--- src/rtl/posit_pd_encoder_if.sv ---
// Decoded-posit bundle: special flags, signed scale, MSB-aligned fraction (hidden bit
// excluded) and the guard/round/sticky bits that sit below the fraction LSB.
interface pd #(
    parameter int    POSIT_WIDTH = 16,
    parameter int    POSIT_ES    = 1,
    parameter string PD_TYPE     = "NORMAL"
);
    localparam int MAX_SCALE = (POSIT_WIDTH - 2) * (2 ** POSIT_ES);
    localparam int SCALE_W   = $clog2(MAX_SCALE + 1) + 2;
    localparam int FRAC_W    = (PD_TYPE == "WIDE") ? 2 * POSIT_WIDTH : POSIT_WIDTH - POSIT_ES - 3;

    logic signed [SCALE_W-1:0] scale;
    logic [FRAC_W-1:0]         fraction;
    logic                      sign;
    logic                      zero;
    logic                      nar;
    logic                      guard;
    logic                      round;
    logic                      sticky;

    modport master (output scale, fraction, sign, zero, nar, guard, round, sticky);
    modport slave  (input  scale, fraction, sign, zero, nar, guard, round, sticky);
endinterface

--- src/rtl/posit_pd_encoder.sv ---
// Three-stage posit encoder: classify/clamp, regime+body assembly, RNE round and pack.
// The whole pipe advances on one enable so stalls hold every stage in place.
module posit_pd_encoder #(
    parameter int    POSIT_WIDTH = 16,
    parameter int    POSIT_ES    = 1,
    parameter string PD_TYPE     = "NORMAL"
) (
    input  logic                   clk,
    input  logic                   rst,
    pd.slave                       in_pd,
    input  logic                   in_valid,
    output logic                   in_ready,
    output logic [POSIT_WIDTH-1:0] out_posit,
    output logic                   out_valid,
    input  logic                   out_ready
);
    localparam int N         = POSIT_WIDTH;
    localparam int ES        = POSIT_ES;
    localparam int MAX_SCALE = (N - 2) * (2 ** ES);
    localparam int SCALE_W   = $clog2(MAX_SCALE + 1) + 2;
    localparam int FRAC_W    = (PD_TYPE == "WIDE") ? 2 * N : N - ES - 3;
    localparam int TW        = ES + FRAC_W + 2;
    localparam int BW        = N + TW;
    localparam int LEN_W     = $clog2(N + 1);

    localparam logic signed [SCALE_W-1:0] MAX_SCALE_S = SCALE_W'(MAX_SCALE);
    localparam logic signed [SCALE_W-1:0] NEG_MAX_S   = SCALE_W'(-MAX_SCALE);
    localparam logic signed [SCALE_W-1:0] ONE_S       = SCALE_W'(1);
    localparam logic [BW-1:0]             TOP_ONE     = {1'b1, {(BW-1){1'b0}}};
    localparam logic [BW-1:0]             ALL_ONES    = {BW{1'b1}};
    localparam logic [N-1:0]              NAR_WORD    = {1'b1, {(N-1){1'b0}}};
    localparam logic [N-1:0]              MAXPOS_WORD = {1'b0, {(N-1){1'b1}}};
    localparam logic [N-1:0]              MINPOS_WORD = {{(N-1){1'b0}}, 1'b1};
    localparam logic [N-2:0]              BODY_MAX    = {(N-1){1'b1}};

    typedef enum logic [2:0] {
        SP_NONE   = 3'd0,
        SP_NAR    = 3'd1,
        SP_ZERO   = 3'd2,
        SP_MAXPOS = 3'd3,
        SP_MINPOS = 3'd4
    } special_t;

    logic en_s;

    // stage 1 state
    logic                      v1_r;
    special_t                  sp1_r;
    logic                      sign1_r;
    logic signed [SCALE_W-1:0] k1_r;
    logic [ES-1:0]             e1_r;
    logic [FRAC_W-1:0]         frac1_r;
    logic                      grd1_r;
    logic                      rnd1_r;
    logic                      st1_r;

    // stage 2 state
    logic                      v2_r;
    special_t                  sp2_r;
    logic                      sign2_r;
    logic [N-2:0]              body2_r;
    logic                      g2_r;
    logic                      s2_r;

    special_t                  sp_s;
    logic [SCALE_W-1:0]        len_raw_s;
    logic [LEN_W-1:0]          len_s;
    logic [LEN_W-1:0]          rl_s;
    logic [BW-1:0]             tail_ext_s;
    logic [BW-1:0]             regime_s;
    logic [BW-1:0]             x_s;
    logic [N-2:0]              body_s;
    logic                      g_s;
    logic                      s_s;
    logic                      inc_s;
    logic [N-2:0]              rounded_s;
    logic [N-1:0]              mag_s;
    logic [N-1:0]              posit_s;

    assign en_s     = !out_valid || out_ready;
    assign in_ready = en_s;

    // Stage 1 classification: NaR beats zero, out-of-range scales saturate to maxpos/minpos.
    always_comb begin
        sp_s = SP_NONE;
        if (in_pd.nar) begin
            sp_s = SP_NAR;
        end else if (in_pd.zero) begin
            sp_s = SP_ZERO;
        end else if (in_pd.scale > MAX_SCALE_S) begin
            sp_s = SP_MAXPOS;
        end else if (in_pd.scale < NEG_MAX_S) begin
            sp_s = SP_MINPOS;
        end else begin
            sp_s = SP_NONE;
        end
    end

    // Stage 2 assembly: regime pattern on top, {e, fraction, G, R} shifted in below it.
    always_comb begin
        len_raw_s = '0;
        if (k1_r < 0) begin
            len_raw_s = $unsigned(-k1_r);
        end else begin
            len_raw_s = $unsigned(k1_r + ONE_S);
        end
        if (len_raw_s > SCALE_W'(N - 1)) begin
            len_s = LEN_W'(N - 1);
        end else begin
            len_s = len_raw_s[LEN_W-1:0];
        end
        rl_s       = len_s + LEN_W'(1);
        tail_ext_s = {e1_r, frac1_r, grd1_r, rnd1_r, {N{1'b0}}} >> rl_s;
        if (k1_r < 0) begin
            regime_s = TOP_ONE >> len_s;
        end else begin
            regime_s = ~(ALL_ONES >> len_s);
        end
        x_s    = regime_s | tail_ext_s;
        body_s = x_s[BW-1 -: N-1];
        g_s    = x_s[BW-N];
        s_s    = (|x_s[BW-N-1:0]) | st1_r;
    end

    // Stage 3: round-to-nearest-even without wrapping into the sign or collapsing to zero.
    always_comb begin
        inc_s = g2_r & (body2_r[0] | s2_r);
        if (inc_s && (body2_r == BODY_MAX)) begin
            rounded_s = body2_r;
        end else begin
            rounded_s = body2_r + {{(N-2){1'b0}}, inc_s};
        end
        if (rounded_s == {(N-1){1'b0}}) begin
            mag_s = MINPOS_WORD;
        end else begin
            mag_s = {1'b0, rounded_s};
        end
        posit_s = '0;
        case (sp2_r)
            SP_NAR:    posit_s = NAR_WORD;
            SP_ZERO:   posit_s = '0;
            SP_MAXPOS: posit_s = sign2_r ? -MAXPOS_WORD : MAXPOS_WORD;
            SP_MINPOS: posit_s = sign2_r ? -MINPOS_WORD : MINPOS_WORD;
            SP_NONE:   posit_s = sign2_r ? -mag_s : mag_s;
            default:   posit_s = NAR_WORD;
        endcase
    end

    // Valid flags and the output register; reset discards everything in flight.
    always_ff @(posedge clk) begin
        if (rst) begin
            v1_r      <= 1'b0;
            v2_r      <= 1'b0;
            out_valid <= 1'b0;
            out_posit <= '0;
        end else if (en_s) begin
            v1_r      <= in_valid;
            v2_r      <= v1_r;
            out_valid <= v2_r;
            if (v2_r) begin
                out_posit <= posit_s;
            end
        end
    end

    // Datapath registers for stages 1 and 2, advanced by the same enable.
    always_ff @(posedge clk) begin
        if (rst) begin
            sp1_r   <= SP_NONE;
            sign1_r <= 1'b0;
            k1_r    <= '0;
            e1_r    <= '0;
            frac1_r <= '0;
            grd1_r  <= 1'b0;
            rnd1_r  <= 1'b0;
            st1_r   <= 1'b0;
            sp2_r   <= SP_NONE;
            sign2_r <= 1'b0;
            body2_r <= '0;
            g2_r    <= 1'b0;
            s2_r    <= 1'b0;
        end else if (en_s) begin
            sp1_r   <= sp_s;
            sign1_r <= in_pd.sign;
            k1_r    <= in_pd.scale >>> ES;
            e1_r    <= in_pd.scale[ES-1:0];
            frac1_r <= in_pd.fraction;
            grd1_r  <= in_pd.guard;
            rnd1_r  <= in_pd.round;
            st1_r   <= in_pd.sticky;
            sp2_r   <= sp1_r;
            sign2_r <= sign1_r;
            body2_r <= body_s;
            g2_r    <= g_s;
            s2_r    <= s_s;
        end
    end
endmodule
--- src/flat_wrapper.sv ---
// flat-port wrapper written by rule: the top's interface ports become plain ports
module posit_pd_encoder_flat 
#(
    parameter int    POSIT_WIDTH = 16,
    parameter int    POSIT_ES    = 1,
    parameter string PD_TYPE     = "      "
)
  (clk, rst, in_valid, in_ready, out_posit, out_valid, out_ready, in_pd_scale, in_pd_fraction, in_pd_sign, in_pd_zero, in_pd_nar, in_pd_guard, in_pd_round, in_pd_sticky);
  pd #(.POSIT_WIDTH(POSIT_WIDTH), .POSIT_ES(POSIT_ES), .PD_TYPE(PD_TYPE)) in_pd_i ();
  input  logic clk;
  input  logic rst;
  input  logic in_valid;
  output logic in_ready;
  output logic [POSIT_WIDTH-1:0] out_posit;
  output logic out_valid;
  input  logic out_ready;
  input wire logic [$bits(in_pd_i.scale)-1:0] in_pd_scale;
  input wire logic [$bits(in_pd_i.fraction)-1:0] in_pd_fraction;
  input wire logic [$bits(in_pd_i.sign)-1:0] in_pd_sign;
  input wire logic [$bits(in_pd_i.zero)-1:0] in_pd_zero;
  input wire logic [$bits(in_pd_i.nar)-1:0] in_pd_nar;
  input wire logic [$bits(in_pd_i.guard)-1:0] in_pd_guard;
  input wire logic [$bits(in_pd_i.round)-1:0] in_pd_round;
  input wire logic [$bits(in_pd_i.sticky)-1:0] in_pd_sticky;
  assign in_pd_i.scale = in_pd_scale;
  assign in_pd_i.fraction = in_pd_fraction;
  assign in_pd_i.sign = in_pd_sign;
  assign in_pd_i.zero = in_pd_zero;
  assign in_pd_i.nar = in_pd_nar;
  assign in_pd_i.guard = in_pd_guard;
  assign in_pd_i.round = in_pd_round;
  assign in_pd_i.sticky = in_pd_sticky;
  posit_pd_encoder #(.POSIT_WIDTH(POSIT_WIDTH), .POSIT_ES(POSIT_ES), .PD_TYPE(PD_TYPE)) u_core (.clk(clk), .rst(rst), .in_pd(in_pd_i), .in_valid(in_valid), .in_ready(in_ready), .out_posit(out_posit), .out_valid(out_valid), .out_ready(out_ready));
endmodule
--- config.mk ---
export PLATFORM = ihp-sg13g2
export DESIGN_NAME = posit_pd_encoder_flat
export DESIGN_NICKNAME = d
export VERILOG_FILES = /design/src/rtl/posit_pd_encoder_if.sv /design/src/rtl/posit_pd_encoder.sv /design/src/flat_wrapper.sv
export SDC_FILE = /design/constraint.sdc
export NUM_CORES = 1
export LEC_CHECK = 0
export BUFFER_PORTS_ARGS = -buffer_cell sg13g2_buf_2
export CAP_MARGIN = 5
export CELL_PAD_IN_SITES_DETAIL_PLACEMENT = 1
export CELL_PAD_IN_SITES_GLOBAL_PLACEMENT = 1
export CORE_AREA = 18 18 189 192
export CTS_BUF_LIST = sg13g2_buf_8 sg13g2_buf_16
export DETAILED_ROUTE_END_ITERATION = 16
export DIE_AREA = 0 0 207 210
export GPL_TIMING_DRIVEN = 0
export PLACE_DENSITY_LB_ADDON = 0.1
export SYNTH_ARGS = -nofsm -noshare
export SYNTH_HDL_FRONTEND = slang
export SYNTH_SLANG_ARGS = --single-unit
--- constraint.sdc ---
create_clock -name clk -period 3.1 [get_ports clk]
set_clock_uncertainty 0.2 [all_clocks]
set_input_delay 0.93 -clock clk [delete_from_list [all_inputs] [get_ports clk]]
set_output_delay 0.93 -clock clk [all_outputs]
set_load 0.1 [all_outputs]
* Word level (Yosys, flattened, before mapping) *
Index checks and enable logic that the tools add are counted.
W data, S select, Z words.

storage, ports and cells
  word-level logic and storage cells = 58
  bits in registers = 66
  output and inout bits = 18
  input bits = 29

cells by class
  magnitude comparators = 4
  multiplexer cells = 13
  add/sub/neg operators = 5
  equality and inequality tests = 4
  bitwise gates (word level) = 5
  shifts and indexed selects = 3
  reduce and logical (&&, ||, !) cells = 7

operator list
  operator                 count
  $pmux W16 S4             1
  $shr A31 B5 Y31 const A  2
  $mux W16                 3
  $mux W31                 1
  $not A31 Y31             1
  $or A31 B31 Y31          1
  $shr A31 B5 Y31          1
  $mux W15                 2
  $neg A15 Y16             1
  $add A15 B1 Y15          1
  $eq A15 B15 Y1 const B   1
  $logic_not A15 Y1        1
  $reduce_or A15 Y1        1
  $mux W3                  4
  $add A6 B2 Y7 const B    1
  $gt A7 B4 Y1 const B     1
  $gt A7 B6 Y1 const B     1
  $lt A7 B6 Y1 const B     1
  $mux W7                  1
  $neg A6 Y7               1
  $eq A3 B2 Y1 const B     2
  $lt A6 B1 Y1 const B     1
  $add A5 B1 Y5 const B    1
  $mux W5                  1
  8 further kinds          9

* Depth between registers and ports, before layout *
  word-level depth = 10
  mapped depth = 13
  gate-level depth less buffers = 9

* Worst setup path before layout *
Ideal clock, no wire load.

  kind = input port to output port
  start point = input out_ready
  end point = output in_ready
  arrival time = 1.745 ns
  path slack = 0.225 ns
  required time = 1.970 ns
  cell stages on the path = 5
  buffers on the path = 3
  path through = nor2b_1 > buf_1 > inv_1 > buf_1 > buf_1

between the ends
  longest elaborated chain between the ends = 1

ends and longest elaborated chain
  item                RTL line                RTL
  start, declared     flat_wrapper.sv:16      input logic out_ready;
  $logic_or A1 B1 Y1  posit_pd_encoder.sv:80  assign en_s = !out_valid || out_ready;
  end, declared       flat_wrapper.sv:13      output logic in_ready;

No other way between the ends.

* Worst setup path in the final report *
Ends and elaborated chain as after synthesis.

==> metrics.yaml <==
sta:
  setup_violations: 0
  fin_crit_ps: 2980
  slew_viol_final: 0
  drv_fanout: 1
  hold_viol: 0
  grt_setup_unrepaired: "no"
  maxSlewHeadroom_pct: 83.9
  period_share_pct: 96.1
  fin_ws_ps: 122
  tightest_slew_ps: 405
  fmax_mhz: 336
  tns_ps: 0
place:
  portBuffers: 45
  place_area_um2: 11400
  place_hpwl_um: 26000
  placedCellCount: 935
  gp_congestion: 0.510
  dp_slack_ps: -256
final_layout:
  layout-drive-gt1-share_pct: 11.1
  fin_area_um2: 12200
  fin_util_pct: 42.2
  layout.filler_cells: 2178
  diodes: 0
  instances_no_fill: 966
  area_delta_synth_final_pct: 20.9
  nets: 983
cts:
  cts_tree: "done"
  insertion_delay_ps: 290
  cts_sinks: 66
  root_buffer: "buf_8"
  post-cts-setup-buffer-count: 0
  ctsLongestPathBuffers: 2
  numCtsBuffers: 17
  clk_pin_slew_ps: 30
  htree_levels: 4
drt:
  ant_nets: 0
  wl_metal3_um: 15100
  wl_metal2_um: 15100
  wl_per_cell_um: 32.4
  drt-total-wl_um: 31300
  wl_metal4_um: 1080
  vias: 6295
  dr.pass1.iters: 4
  post-route-drc-count: 0
  via_per_inst: 6.52
  drt_iter0_markers: 428
logic_synthesis:
  ys_types: 37
  ys_seq_area_share_pct: 32.0
  netlist_area_um2: 10100
  synth_warnings: 1
  ys_seq_elements: 66
  syn_inst: 772
  synth_top_flop_cell: "dfrbpq_1"
  syn_avg_cell_area_um2: 13.1
power:
  p_comb_share_pct: 20.1
  p_sw_share_pct: 25.1
  vdd_drop_max_uv: 8160
  leakage_nw: 1020
  pwr-share-seq_pct: 42.4
  p_clk_share_pct: 37.6
  internal-power_mw: 2.23
  pwr_density_cell_nw_per_um2: 243
  p_sw_mw: 0.745
setup_path:
  worst-path-max-fanout: 8
  critPathLaunchType: "input pin"
  r2r_slack_ps: 260
  required_ps: 1970
  cpMostUsedCell: "buf_2"
  slowest_delay_ps: 170
  crit_family: "buffers and inverters"
  slowest_stage: "buf_1"
  crit_type: "in -> out"
  endpoint_kind: "output pin"
  cp.arrival_ps: 1850
  cp.buffers_inverters: 7
  crit_chain: "buf_2, nor2b_1, buf_1, inv_4, buf_1, buf_2, buf_2, buf_8"
grt:
  overflow: 0
  antenna_found_initial: 0
  grt_usage_pct: 9.67
  grt_max_degree: 17
  grt_pass1_wl_um: 47300
  grt_pass1_vias: 6520
min_path:
  min_path_type: "reg -> reg"
flow_run:
  cap_violations: 0
run_status:
  violations: "max-fanout violations"
  status: "finished, violations left"
floorplanning:
  ios: 47
  die_x_um: 207
  coreArea_um2: 29000
  dieArea_um2: 43500
  die_h_um: 210
  rows: 45
  n_tap_cell: 0
  initial_core_util_pct: 34.9
==> final cells by class <==
class	instances	area (um2)	share of cell area, %
multi-input cells	608	5990	49.0
flip-flops and latches	66	3230	26.5
repair buffers	98	809	6.62
clock buffers	17	749	6.13
plain buffers	67	713	5.84
tie cells	66	479	3.92
inverters	30	169	1.38
clock inverters	14	76.2	0.624
==> Yosys cell counts (all sizes together), types with 12 or more instances <==
| master | number | share of area, % |
|---|---|---|
| dfrbpq | 66 | 32 |
| and2 | 12 | 1.1 |
| nand2 | 106 | 7.6 |
| xnor2 | 14 | 2.0 |
| a21oi | 100 | 9.1 |
| nor2 | 71 | 5.2 |
| a221oi | 22 | 3.2 |
| nand2b | 17 | 1.6 |
| nand3 | 23 | 2.1 |
| buf | 67 | 7.0 |
| a22oi | 17 | 1.8 |
| nor3 | 41 | 4.0 |
| o21ai | 80 | 7.2 |
| or3 | 14 | 1.8 |
| inv | 30 | 1.6 |
| mux2 | 12 | 2.2 |
| or2 | 14 | 1.3 |
==> final timing paths <==
check	startpoint	to	cells past startpoint
worst max-delay path	out_ready	in_ready	8
worst min-delay path	u_core.v1_r	u_core.v1_r	2
worst max register to register	u_core.k1_r[1]	u_core.s2_r	14
worst min register to register	u_core.v1_r	u_core.v1_r	2
==> power groups by stage <==
stage          Clock, mW  Sequential (mW)  Combinational [mW]
2_1_floorplan          0             1.29               0.374
3_3_place_gp           0             1.27               0.551
3_5_place_dp           0             1.27               0.583
4_1_cts             1.14             1.26               0.587
5_1_grt             1.18             1.26               0.648
6_report            1.12             1.26               0.596
==> flip-flops by register name, summed over array words and instances, names as in the netlist, 3 cells and up <==
name and flops:
u_core.out_posit 16, u_core.body2_r 15, u_core.frac1_r 12, u_core.k1_r 6, u_core.sp1_r 3, u_core.sp2_r 3
==> cell usage in the layout, fill, tap and decap left out, types with 2 or more instances in the layout <==
cell type | synthesis | final
a21o_1 | 6 | 6
nor4_2 | 3 | 3
a21oi_1 | 98 | 98
nor2_1 | 69 | 69
mux2_1 | 11 | 11
nor3_1 | 37 | 37
and3_1 | 3 | 3
nand3b_1 | 9 | 9
or3_1 | 14 | 14
a21oi_2 | 2 | 2
xnor2_1 | 14 | 14
nor4_1 | 8 | 8
buf_4 | 5 | 5
buf_16 | 0 | 16
nand4_1 | 11 | 11
or2_1 | 14 | 14
nor2b_1 | 11 | 11
nand2b_1 | 16 | 16
a22oi_1 | 17 | 17
xor2_1 | 4 | 4
buf_8 | 10 | 12
nand2_1 | 106 | 106
buf_2 | 14 | 60
tiehi | 1 | 66
nand3_1 | 23 | 23
a221oi_1 | 22 | 22
buf_1 | 38 | 89
and2_1 | 12 | 12
o21ai_1 | 80 | 80
mux4_1 | 6 | 6
dfrbpq_1 | 66 | 66
nor3_2 | 4 | 4
and4_1 | 3 | 3
nor2_2 | 2 | 2
inv_1 | 30 | 43
==> per-stage QoR <==
| stage | power (mW) | hold slack [ps] |
|---|---|---|
| after floorplan | 1.67 | 72.9 |
| after global placement | 1.82 | 86.4 |
| after detailed placement | 1.85 | 88.4 |
| after CTS | 2.99 | 95.5 |
| after global routing | 3.09 | 116 |
| final | 2.97 | 93.6 |
==> what timing repair did <==
item                                    in CTS  in global routing
hold buffers                                 0                  0
endpoints found under the setup margin       1                  1
pin swaps                                    0                  0
hold endpoints to repair                     0                  0
resized for setup                            5                  1
==> kinds of logic after synthesis <==
kind of cell / count (synthesis) / synth area share, %
flip-flops: 66 / 32.0
buffers and inverters: 97 / 8.65
XOR/XNOR: 18 / 2.59
AND/OR/NAND/NOR: 347 / 30.3
AO/OA/AOI/OAI: 225 / 22.0
other: 1 / 0.0718
multiplexers: 18 / 4.43
==> worst register-to-register path, stage by stage (launching register included) <==
cell      delay [ps]
dfrbpq_1         190
buf_8            100
buf_8             70
buf_1            220
buf_8            150
buf_1            190
buf_8            130
buf_1            170
nand2_1          130
a221oi_1         360
a221oi_1         280
nor4_1           260
nand3_1          130
nand4_1           70
nand3_1           80
==> layer usage <==
| metal | global-route usage, % | part of all wire (%) | up-vias |
|---|---|---|---|
| Metal1 | - | - | 3090 |
| Metal2 | 22.3 | 48 | 3014 |
| Metal3 | 16.6 | 48 | 189 |
| Metal4 | 0.310 | 3.5 | 2 |
| Metal5 | 0 | 0.035 | - |
Power figures use the tool's default switching activity.
